$ cat config.mk
export PLATFORM = asap7
export DESIGN_NAME = sram_pixel_writer
export DESIGN_NICKNAME = d
export VERILOG_FILES = /design/src/rtl/sram_pixel_writer.sv
export SDC_FILE = /design/constraint.sdc
export NUM_CORES = 1
export LEC_CHECK = 0
export BUFFER_PORTS_ARGS = -buffer_cell BUFx2_ASAP7_75t_R
export CORE_UTILIZATION = 40
export CORNER = BC
export DETAILED_ROUTE_END_ITERATION = 8
export GPL_ROUTABILITY_DRIVEN = 0
export HOLD_SLACK_MARGIN = 3.0
export SYNTH_ARGS = -nofsm -noshare
export SYNTH_HDL_FRONTEND = slang
export SYNTH_SLANG_ARGS = --single-unit
$ cat constraint.sdc
# times in ps, capacitances in fF
create_clock -name CLOCK_50_i -period 580 [get_ports CLOCK_50_i]
set_input_delay 58 -clock CLOCK_50_i [delete_from_list [all_inputs] [get_ports CLOCK_50_i]]
set_output_delay 58 -clock CLOCK_50_i [all_outputs]
set_load 1 [all_outputs]
$ cat src/rtl/sram_pixel_writer.sv
// sram_pixel_writer: accepts pixel/fill commands and drives timed asynchronous SRAM write cycles
module sram_pixel_writer #(
    parameter int H_RES     = 320,
    parameter int V_RES     = 240,
    parameter int WE_CYCLES = 2
) (
    input  logic        CLOCK_50_i,
    input  logic        reset_i,
    input  logic        cmd_valid_i,
    output logic        cmd_ready_o,
    input  logic        cmd_op_i,
    input  logic [8:0]  cmd_x_i,
    input  logic [7:0]  cmd_y_i,
    input  logic [15:0] cmd_color_i,
    output logic        busy_o,
    output logic        done_o,
    output logic        err_o,
    output logic [19:0] sram_addr_o,
    output logic [15:0] sram_dq_out_o,
    output logic        sram_dq_oe_o,
    output logic        sram_we_n_o,
    output logic        sram_ce_n_o,
    output logic        sram_oe_n_o,
    output logic        sram_lb_n_o,
    output logic        sram_ub_n_o
);
    localparam logic [19:0] LAST = 20'(H_RES * V_RES - 1);
    localparam int CW = WE_CYCLES > 1 ? $clog2(WE_CYCLES) : 1;
    typedef enum logic [1:0] {IDLE, SETUP, WRITE, HOLD} state_t;
    state_t state_q, state_d;
    logic op_q, op_d, done_q, done_d, err_q, err_d;
    logic [19:0] addr_q, addr_d;
    logic [15:0] data_q, data_d;
    logic [CW-1:0] cnt_q, cnt_d;
    logic accept, in_range;
    assign cmd_ready_o = state_q == IDLE && !reset_i;
    assign accept = cmd_valid_i && cmd_ready_o;
    assign in_range = 32'(cmd_x_i) < H_RES && 32'(cmd_y_i) < V_RES;
    always_ff @(posedge CLOCK_50_i) begin
        if (reset_i) begin
            state_q <= IDLE;
            op_q    <= 1'b0;
            addr_q  <= '0;
            data_q  <= '0;
            cnt_q   <= '0;
            done_q  <= 1'b0;
            err_q   <= 1'b0;
        end else begin
            state_q <= state_d;
            op_q    <= op_d;
            addr_q  <= addr_d;
            data_q  <= data_d;
            cnt_q   <= cnt_d;
            done_q  <= done_d;
            err_q   <= err_d;
        end
    end
    // Address and data stay registered across SETUP/WRITE/HOLD so we_n only moves with stable buses.
    always_comb begin
        state_d = state_q;
        op_d    = op_q;
        addr_d  = addr_q;
        data_d  = data_q;
        cnt_d   = cnt_q;
        done_d  = 1'b0;
        err_d   = accept && !cmd_op_i && !in_range;
        case (state_q)
            IDLE: begin
                if (accept && (cmd_op_i || in_range)) begin
                    state_d = SETUP;
                    op_d    = cmd_op_i;
                    data_d  = cmd_color_i;
                    addr_d  = cmd_op_i ? '0 : 20'(32'(cmd_y_i) * H_RES + 32'(cmd_x_i));
                end
            end
            SETUP: begin
                state_d = WRITE;
                cnt_d   = '0;
            end
            WRITE: begin
                cnt_d   = cnt_q + 1'b1;
                state_d = cnt_q == CW'(WE_CYCLES - 1) ? HOLD : WRITE;
            end
            HOLD: begin
                if (!op_q || addr_q == LAST) begin
                    state_d = IDLE;
                    done_d  = 1'b1;
                end else begin
                    state_d = SETUP;
                    addr_d  = addr_q + 20'd1;
                end
            end
            default: state_d = IDLE;
        endcase
    end
    assign busy_o        = state_q != IDLE;
    assign done_o        = done_q;
    assign err_o         = err_q;
    assign sram_addr_o   = addr_q;
    assign sram_dq_out_o = data_q;
    assign sram_dq_oe_o  = busy_o;
    assign sram_ce_n_o   = !busy_o;
    assign sram_lb_n_o   = !busy_o;
    assign sram_ub_n_o   = !busy_o;
    assign sram_we_n_o   = state_q != WRITE;
    assign sram_oe_n_o   = 1'b1;
endmodule

==> implementation parameters, run 1 <==
Parameter                              Value

Global route
  First-pass GRT wire length    1.51 mm
  Number of global-route vias before repair    3344
  GR Util All Layers    7.42%
  Pin count of the biggest net entering global routing    33
  Grt ovf    0

Pwr
  Leakage power total    33.2 nW
  Power density over cell area    5570 nW/um^2
  IR Drop Worst-Case VDD    1.76 mV

Final layout
  Post-route core utilization    47.3%
  Number of antenna cells inserted    0
  Area grow syn2layout    15.8%
  Net count, final    476
  Share of final-layout standard cells stronger than drive strength 1    46.6%

STA
  Number of endpoints with negative hold slack in the final report    0
  Period utilisation layout    57.9%
  Setup-violating endpoint count in the final report    0
  Peak Freq    2.98 GHz
  Actual slew at the worst max-slew pin    139 ps
  Worst Clk Skew    3.33 ps
  RSZ-0062 raised after global routing    no
  Pins over their slew limit    0
  Final total negative setup slack    0 ps
  Worst slew margin relative to its limit    56.6%
  Shortest clock period the worst path allows after layout    336 ps

Worst setup path
  Maximum fanout encountered on the critical timing path    25
  Reg2reg start    sram_addr_o[3]$_SDFFE_PP0P_
  Kind of critical path    in -> reg
  FF-to-FF End    sram_addr_o[13]$_SDFFE_PP0P_
  Critical Path RT    618 ps
  Critical path endpoint category    flop
  Internal reg-to-reg setup slack    247 ps
  CP startpoint kind    primary input
  R2r worst-path depth    8
  Worst EP arrival    374 ps

Routing
  Detailed Routing Iterations Pass 1    3
  DRC viols    0
  DRC marker count from the first detailed-route iteration    73
  Via count    3399
  Final wirelength    916 um
  Via density per instance    6.64
  Number of nets with antenna violations after routing    0
  Routed wire per std cell    1.79 um

Floorplanning
  Starting Density    40.8%
  Core region area    106 um^2
  Num rows    38
  IO Pins    83
  Die Wd    12.4 um
  Floorplan die height    12.4 um
  Overall die area    154 um^2

Logic synthesis
  Seq/Total Area, Yosys    28.3%
  Synthesized netlist net count    412
  Number of storage elements in the synthesis netlist    42
  List of most frequent post-synthesis cells    62 x INVx1_ASAP7_75t_R, 42 x DFFHQNx1_ASAP7_75t_R, 28 x OA211x2_ASAP7_75t_R, 25 x OR2x2_ASAP7_75t_R, 21 x BUFx2_ASAP7_75t_R
  Count leader, synth    INVx1_ASAP7_75t_R
  Count of cell types in the netlist    39
  Post-synthesis cell count    372
  Dominant register cell in the synthesized netlist    DFFHQNx1_ASAP7_75t_R
  Total standard cell area after synthesis    43.2 um^2
  Average instance area after synthesis    0.116 um^2
  Yosys warnings    1
  Most area-hungry cell type in the Yosys netlist    DFFHQNx1_ASAP7_75t_R
  Fraction of registers with async set/reset    0%
  Post-synth top area share    28.3%
  Area contributors post-synth    DFFHQNx1_ASAP7_75t_R 28%, OA211x2_ASAP7_75t_R 7.6%, INVx1_ASAP7_75t_R 6.3%

Clock network
  CTS tree    built
  Post-CTS Hold Buffers    0
  Post-CTS setup repair buffer count    0
  Clk sink count    42
  Cts bufs inserted    5
  Bufs on Longest Clock Path    2
  Later-pin clock latency in the skew report    39 ps
  Cell at the root of the clock tree    BUFx2_ASAP7_75t_R
  Number of instances resized during post-cts repair    0
  Clock input transition at the sequential cells of the worst setup and hold paths    27 ps
  Number of H-tree branching levels    2

Run status
  Run status    completed

Flow run
  Max-cap violations    0

Worst hold path
  Worst hold endpoint    sram_addr_o[18]$_SDFFE_PP0P_
  Launch point of the worst hold path    reset_i
  Hold Crit Class    in -> reg
  Cell count of the worst hold path    2

Placement
  HPWL after DPL    696 um
  Number of buffers added on ports    81
==> final cells by class <==
type,count,area [um^2]
Clock buffer,7,0.510
Inverter,63,2.77
Timing Repair Buffer,81,5.90
Fill cell,590,55.8
Sequential cell,42,12.2
Multi-Input combinational cell,242,26.3
Tap cell,76,2.22
Tie cell,1,0.0437
==> per-stage QoR <==
stage	hold WS, ps	worst slack (ps)	total power [W]	area (um^2)	instances
after global placement	41.3	197	0.000233	49.5	505
after detailed placement	41.6	195	0.000234	49.5	505
after global routing	38.9	234	0.000289	50.0	512
after CTS	38.2	244	0.000281	50.0	512
after floorplan	39.6	257	0.000212	43.2	372
final	39.3	244	0.000279	50.0	512
==> flip-flops by register name, summed over array words and instances, names as in the netlist <==
signal	flops
err_o	1
sram_addr_o	20
state_q	2
op_q	1
sram_dq_out_o	16
cnt_q	1
done_o	1
==> kinds of logic after synthesis <==
kind of cell / Yosys count / share of synthesized area, %
and+or+nand+nor: 131 / 28.5
xor gates and xnor gates: 18 / 6.68
DFF: 42 / 28.3
buffers and inverters: 87 / 10.6
other: 1 / 0.101
adders and majority gates: 6 / 2.33
AOI/OAI and AO/OA: 87 / 23.5
==> worst max-delay path by stage <==
| stage | start | endpoint | slack, ps | cells after the start |
|---|---|---|---|---|
| floorplan | cmd_y_i[2] | sram_addr_o[14]$_SDFFE_PP0P_ | 257 | 11 |
| global placement | cmd_y_i[5] | sram_addr_o[13]$_SDFFE_PP0P_ | 197 | 9 |
| detailed placement | cmd_y_i[5] | sram_addr_o[13]$_SDFFE_PP0P_ | 195 | 9 |
| CTS | cmd_y_i[5] | sram_addr_o[13]$_SDFFE_PP0P_ | 244 | 9 |
| global route | cmd_y_i[5] | sram_addr_o[13]$_SDFFE_PP0P_ | 234 | 9 |
| finish | cmd_y_i[5] | sram_addr_o[13]$_SDFFE_PP0P_ | 244 | 9 |
==> report_power, final <==
group,switching [W],leakage (nW),internal [W]
Clock,0.0000339,0.304,0.0000161
Sequential,0.00000675,6.87,0.000121
Combinational,0.0000471,26.0,0.0000535
Total,0.0000877,33.2,0.000191
==> layout by cell type (no fill, tap or decap), types with 10 or more instances in the layout <==
| master | n |
|---|---|
| OR4x1_ASAP7_75t_R | 11 |
| AND3x1_ASAP7_75t_R | 14 |
| NOR2x1_ASAP7_75t_R | 14 |
| AO21x1_ASAP7_75t_R | 16 |
| BUFx2_ASAP7_75t_R | 88 |
| XNOR2x2_ASAP7_75t_R | 13 |
| OA211x2_ASAP7_75t_R | 28 |
| OR3x1_ASAP7_75t_R | 13 |
| INVx1_ASAP7_75t_R | 62 |
| NAND2x1_ASAP7_75t_R | 18 |
| DFFHQNx1_ASAP7_75t_R | 42 |
| OA21x2_ASAP7_75t_R | 11 |
| OR2x2_ASAP7_75t_R | 25 |
| AND2x2_ASAP7_75t_R | 16 |
| AO32x1_ASAP7_75t_R | 10 |
==> worst max-delay path: stages <==
cell and delay (ps):
BUFx2_ASAP7_75t_R 23, AND2x2_ASAP7_75t_R 24, AND3x1_ASAP7_75t_R 13, OA21x2_ASAP7_75t_R 18, OR4x1_ASAP7_75t_R 69, AO21x1_ASAP7_75t_R 75, OR2x4_ASAP7_75t_R 40, AO32x1_ASAP7_75t_R 21
OA211x2_ASAP7_75t_R 25
==> per-layer routing <==
metal	track usage, %	vias to the layer above	wire length, um
M6	0	0	0
M3	15.2	162	444
M5	2.69	0	46
M2	16.5	1800	355
M7	0	-	0
M4	1.84	54	69
M1	-	1383	-
Note: power is estimated with default switching activity, not from simulation.
==> run 2: changes to the inputs <==
Settings changed: ABC_AREA from default to 1.
Clock period 580 ps to 320 ps, I/O delays scaled along.
==> run 2 against run 1 <==
Sequential power is 81% higher. Flip-flop and latch count is the same. Die area increased by 4.8%. Clock skew shrank 0.64 ps. First-iteration DRC count decreased by 52%. Via count increased by 1.6%. Critical path depth up 2. Power grew 95%. Worst hold slack got worse by 28 ps. Critical path type is now reg -> reg. Highest routed layer unchanged.
==> implementation parameters, run 2 <==
Parameter                              Value

Global route
  Number of global-route vias before repair    3399
  M2 global-route usage    16.1%
  M3 GRT Util    14.4%
  Grt ovf    0
  Global-route M4 utilization    1.94%
  Busiest layer in global routing    M2
  First-pass GRT wire length    1.55 mm
  GR Util All Layers    7.13%
  Pin count of the biggest net entering global routing    31

Routing
  DRC viols    0
  Via count    3454
  DRC marker count from the first detailed-route iteration    35
  Routed wire per std cell    1.63 um
  Number of nets with antenna violations after routing    0
  Detailed Routing Iterations Pass 1    3
  Via density per instance    6.13
  Final wirelength    916 um

Flow run
  Max-cap violations    0

STA
  Pins over their slew limit    0
  Worst slew margin relative to its limit    78.2%
  Setup-violating endpoint count in the final report    0
  RSZ-0062 raised after global routing    no
  Worst Clk Skew    2.70 ps
  Final total negative setup slack    0 ps
  Peak Freq    3.94 GHz
  Shortest clock period the worst path allows after layout    254 ps
  Number of endpoints with negative hold slack in the final report    0
  Actual slew at the worst max-slew pin    69.7 ps
  Least setup slack across all paths after layout    66.3 ps
  Period utilisation layout    79.3%

Logic synthesis
  Dominant register cell in the synthesized netlist    DFFHQNx1_ASAP7_75t_R
  Total standard cell area after synthesis    45.7 um^2
  Yosys warnings    1
  Average instance area after synthesis    0.116 um^2
  Count of cell types in the netlist    38
  Fraction of registers with async set/reset    0%
  Most area-hungry cell type in the Yosys netlist    DFFHQNx1_ASAP7_75t_R
  Post-synth top area share    26.8%
  Area contributors post-synth    DFFHQNx1_ASAP7_75t_R 27%, OA21x2_ASAP7_75t_R 8.5%, AOI21x1_ASAP7_75t_R 6.4%
  Post-synthesis cell count    395
  Synthesized netlist net count    435
  Count leader, synth    INVx1_ASAP7_75t_R
  Number of storage elements in the synthesis netlist    42
  List of most frequent post-synthesis cells    64 x INVx1_ASAP7_75t_R, 42 x DFFHQNx1_ASAP7_75t_R, 38 x OA21x2_ASAP7_75t_R, 32 x NAND2x1_ASAP7_75t_R
  Seq/Total Area, Yosys    26.8%

Final layout
  Area grow syn2layout    19.2%
  Most frequent cells in the layout    98 x BUFx2_ASAP7_75t_R, 64 x INVx1_ASAP7_75t_R, 42 x DFFHQNx1_ASAP7_75t_R
  Share of final-layout standard cells stronger than drive strength 1    41.4%
  Most common library cell in the layout ignoring fill and taps    BUFx2_ASAP7_75t_R
  Fillers    622
  Number of antenna cells inserted    0
  Sequential cell area    12.2 um^2
  Post-route cell area    54.4 um^2
  Total area of multi-input combinational cells    28.2 um^2
  Max FFs per register    20
  Net count, final    525

Placement
  HPWL after DPL    725 um
  Placed Area    52.5 um^2
  Post-place setup slack    48.3 ps
  Number of buffers added on ports    81

Worst setup path
  R2r worst-path depth    11
  Critical path endpoint category    flop
  FF-to-FF End    sram_addr_o[14]$_SDFFE_PP0P_
  CP startpoint kind    flop
  Kind of critical path    reg -> reg
  Cell type of the slowest stage on the worst timing path    DFFHQNx1_ASAP7_75t_R
  Maximum fanout encountered on the critical timing path    12
  Crit-path max cell delay    56 ps
  Cell breakdown of the critical path    NOR2x2, AND3x2, AND3x4, NAND2x2, NOR2x2, AO21x2, AOI21x1, INVx2, BUFx3, AO21x1, AOI21x1
  Internal reg-to-reg setup slack    66 ps
  Critical Path RT    354 ps
  Worst EP arrival    288 ps
  Reg2reg start    sram_addr_o[0]$_SDFFE_PP0P_

Floorplanning
  Core region area    112 um^2
  Starting Density    40.8%
  Num rows    39
  Die Wd    12.7 um
  IO Pins    83
  Overall die area    161 um^2
  Floorplan die height    12.7 um

Clock network
  Later-pin clock latency in the skew report    43 ps
  Clock input transition at the sequential cells of the worst setup and hold paths    18 ps
  Number of H-tree branching levels    2
  CTS tree    built
  Post-CTS Hold Buffers    17
  Number of instances resized during post-cts repair    0
  Bufs on Longest Clock Path    2
  Cts bufs inserted    5
  Cell at the root of the clock tree    BUFx4_ASAP7_75t_R
  Clk sink count    42
  Post-CTS setup repair buffer count    0

Worst hold path
  Launch point of the worst hold path    reset_i
  Hold Crit Class    in -> reg
  Worst hold endpoint    cnt_q$_SDFFE_PP0P_
  Cell count of the worst hold path    2

Run status
  Run status    completed

Pwr
  IR Drop Worst-Case VDD    3.42 mV
  Power density over cell area    10000 nW/um^2
  Leakage power total    34.0 nW
## run 2: cell count changes after synthesis, sizes merged, moves of 8 or more
cell	before	now
OA21	11	38
XOR2	5	13
OR2	28	1
OAI21	3	25
OA211	28	2
OR3	18	0
NAND2	18	36
AOI21	6	25
OR4	12	4
NOR2	14	31
AO21	16	30
## run 2: report_power, final
part	total, W	internal [W]	switching (W)
sequential	0.000232	0.000220	0.0000124
combinational	0.000202	0.0000986	0.000103
clock	0.000111	0.0000468	0.0000643
total	0.000545	0.000365	0.000180
## run 2: cell families after synthesis
group	share of synthesized area (%)
DFF	26.8
AOI/OAI and AO/OA	31.0
xor gates and xnor gates	7.02
other	0.0958
buffers and inverters	11.4
adders and majority gates	1.63
and+or+nand+nor	22.0
## run 2: how the worst max path moves through the flow
stage	start	endpoint	slack (ps)
2_1_floorplan	cmd_y_i[2]	sram_addr_o[15]$_SDFFE_PP0P_	68
3_3_place_gp	cmd_y_i[2]	sram_addr_o[15]$_SDFFE_PP0P_	54
3_5_place_dp	cmd_y_i[2]	sram_addr_o[15]$_SDFFE_PP0P_	48
4_1_cts	sram_addr_o[0]$_SDFFE_PP0P_	sram_addr_o[14]$_SDFFE_PP0P_	65
5_1_grt	sram_addr_o[0]$_SDFFE_PP0P_	sram_addr_o[14]$_SDFFE_PP0P_	55
6_report	sram_addr_o[0]$_SDFFE_PP0P_	sram_addr_o[14]$_SDFFE_PP0P_	66
## run 2: metrics by stage
stage	total power, W	util [%]	cells	hold WS [ps]
finish	0.000545	48.6	563	10.8
global route	0.000565	48.6	563	11.2
CTS	0.000550	48.6	563	10.7
detailed placement	0.000438	46.9	539	36.2
global placement	0.000437	46.9	539	35.9
floorplan	0.000400	-	395	34.1
## run 2: routing by layer
layer  wire (um)  share of wire (%)
M3           439                 48
M2           379                 41
M4            63                6.9
M7             0                  0
M5            34                3.7
M6             0                  0
## run 2: layout make-up
type                       count  area share, %
tie                            1         0.0804
clock buffer                   6           1.15
multi-input combinational    260           51.8
clock inverter                 1          0.134
timing repair buffer         106           14.5
tap                           78           4.18
sequential                    42           22.5
inverter                      69           5.68
## run 2: worst max-delay path: cells and delay by family, from the launching register on
kind | cells | cell delay [ps]
AOI/OAI and AO/OA | 4 | 69
buffers and inverters | 2 | 31
DFF | 1 | 56
and+or+nand+nor | 5 | 84
==> run 3: changes to the inputs <==
Settings changed: PLACE_DENSITY from default to 0.66.
Clock period 320 ps to 230 ps, I/O delays scaled along.
==> run 3 against run 2 <==
Sequential power increased by 37%. Routed wire length increased by 4.8%. Non-clock buffer count increased by 44. Sequential share of layout area decreased by 1.6 points. Clock skew about the same. Worst hold slack got worse by 5.3 ps.
==> implementation parameters, run 3 (same netlist as run 2, synthesis figures left out) <==
Parameter                              Value

Worst setup path
  CP startpoint kind    flop
  Internal reg-to-reg setup slack    5 ps
  Reg2reg start    sram_addr_o[1]$_SDFFE_PP0P_
  Worst EP arrival    257 ps
  Kind of critical path    reg -> reg
  Number of stages on the worst setup path    12
  Worst setup path endpoint    sram_addr_o[17]$_SDFFE_PP0P_
  Crit-path max cell delay    47 ps
  Critical path endpoint category    flop
  FF-to-FF End    sram_addr_o[17]$_SDFFE_PP0P_
  Critical Path RT    262 ps
  Crit path launch    sram_addr_o[1]$_SDFFE_PP0P_
  Maximum fanout encountered on the critical timing path    6
  Cell breakdown of the critical path    NOR2x2, AND3x4, AND3x4, NAND2x2, BUFx6f, INVx4, NAND2x2, NOR2x1, BUFx3, AO21x1, AND2x2, AOI211x1
  R2r worst-path depth    12
  Cell type of the slowest stage on the worst timing path    DFFHQNx2_ASAP7_75t_R
  Buf/Inv on CP    3
  Kind of cell adding the most delay to the critical path    simple AND/OR/NAND/NOR gates

Floorplanning
  Starting Density    40.8%
  Die Wd    12.7 um
  Overall die area    161 um^2
  Num rows    39
  Core region area    112 um^2
  Floorplan die height    12.7 um
  IO Pins    83

Clock network
  Number of H-tree branching levels    2
  Bufs on Longest Clock Path    2
  Clock input transition at the sequential cells of the worst setup and hold paths    18 ps
  Cts bufs inserted    5
  Clk sink count    42
  CTS tree    built
  Cell at the root of the clock tree    BUFx4_ASAP7_75t_R
  Later-pin clock latency in the skew report    42 ps

Global route
  GR Util All Layers    7.41%
  Grt ovf    0
  Number of global-route vias before repair    3679
  Pin count of the biggest net entering global routing    31
  First-pass GRT wire length    1.62 mm

Routing
  Routed wire per std cell    1.58 um
  Final wirelength    960 um
  Detailed Routing Iterations Pass 1    4
  WL M2    388 um
  Number of nets with antenna violations after routing    0
  M4 routed WL    75 um
  M3 wire length    455 um
  Via density per instance    6.00
  DRC viols    0
  DRC marker count from the first detailed-route iteration    60
  Via count    3645

Placement
  Post-placement cell count    578
  Number of buffers added on ports    81
  Placed Area    56.3 um^2
  HPWL after DPL    762 um

Pwr
  Power density over cell area    13400 nW/um^2
  Leakage power total    39.5 nW
  Reg power frac    40.5%
  IR Drop Worst-Case VDD    5.56 mV
  Total internal power    0.000530 W
  Sw Ratio    32.7%
  Clk pwr share    19.8%
  Power share of the combinational group    39.7%
  Power dissipated by switching net loads    0.000257 W

STA
  Shortest clock period the worst path allows after layout    225 ps
  Worst slew margin relative to its limit    77.5%
  Hold Worst Slack    5.45 ps
  Setup-violating endpoint count in the final report    0
  Period utilisation layout    98.0%
  Peak Freq    4.44 GHz
  Pins over their slew limit    0
  Number of endpoints with negative hold slack in the final report    0
  Worst Clk Skew    2.74 ps
  Actual slew at the worst max-slew pin    71.9 ps
  Final total negative setup slack    0 ps

Final layout
  Area grow syn2layout    28.9%
  Share of final-layout standard cells stronger than drive strength 1    47.5%
  Most frequent cells in the layout    100 x BUFx2_ASAP7_75t_R, 62 x INVx1_ASAP7_75t_R, 48 x BUFx3_ASAP7_75t_R
  Most common library cell in the layout ignoring fill and taps    BUFx2_ASAP7_75t_R
  Number of antenna cells inserted    0
  Post-route core utilization    52.5%
  Fillers    620
  Post-route cell area    58.9 um^2
  Count of placed standard cells in the final layout, fillers left out    608
  Net count, final    569
  Max FFs per register    20

Run status
  Run status    completed

Worst hold path
  Hold Crit Class    in -> reg
  Cell count of the worst hold path    3

Flow run
  Max-cap violations    0
==> run 3: power groups by stage <==
stage	Clock [W]	Sequential (W)	Combinational (W)
2_1_floorplan	0	0.000330	0.000229
3_3_place_gp	0	0.000328	0.000303
3_5_place_dp	0	0.000329	0.000306
4_1_cts	0.000159	0.000318	0.000313
5_1_grt	0.000165	0.000319	0.000329
6_report	0.000156	0.000318	0.000313
==> run 3: final cells by class <==
class | count | area [um^2] | share of cell area, %
Multi-Input combinational cell | 260 | 28.4 | 48.3
Sequential cell | 42 | 12.3 | 20.9
Timing Repair Buffer | 150 | 11.9 | 20.3
Inverter | 69 | 3.16 | 5.38
Tap cell | 78 | 2.27 | 3.86
Clock buffer | 7 | 0.656 | 1.11
Clock inverter | 1 | 0.0729 | 0.124
Tie cell | 1 | 0.0437 | 0.0743
==> run 3: how the worst min path moves through the flow <==
stage,slack (ps),to,start
5_1_grt,4,sram_dq_out_o[15]$_SDFFE_PP0P_,cmd_color_i[15]
4_1_cts,5,sram_addr_o[12]$_SDFFE_PP0P_,cmd_op_i
6_report,5,sram_addr_o[12]$_SDFFE_PP0P_,cmd_op_i
2_1_floorplan,27,sram_addr_o[0]$_SDFFE_PP0P_,cmd_x_i[0]
3_5_place_dp,36,sram_addr_o[5]$_SDFFE_PP0P_,sram_addr_o[5]$_SDFFE_PP0P_
3_3_place_gp,36,sram_addr_o[6]$_SDFFE_PP0P_,sram_addr_o[6]$_SDFFE_PP0P_
==> run 3: routing by layer <==
metal	vias up	part of all wire [%]	track usage (%)
M3	174	47	14.8
M1	1539	-	-
M6	0	0	0
M7	-	0	0
M2	1891	40	16.7
M4	41	7.8	1.89
M5	0	4.3	2.66
==> run 3: worst min-delay path: stages <==
cell and delay [ps]:
BUFx2_ASAP7_75t_R 14, OR4x1_ASAP7_75t_R 14, AOI21x1_ASAP7_75t_R 7
==> run 3: timing repair <==
item	in CTS	in global routing
hold endpoints to repair	17	0
setup endpoints to repair	0	15
hold buffers	17	0
gates resized for setup	0	5
setup buffers	0	5
==> run 3: through the flow <==
stage          setup slack, ps  power, W
3_3_place_gp             -8.09  0.000632
4_1_cts                   1.00  0.000791
6_report                  4.70  0.000787
2_1_floorplan          -0.0386  0.000559
3_5_place_dp             -11.5  0.000635
5_1_grt                  -1.68  0.000813
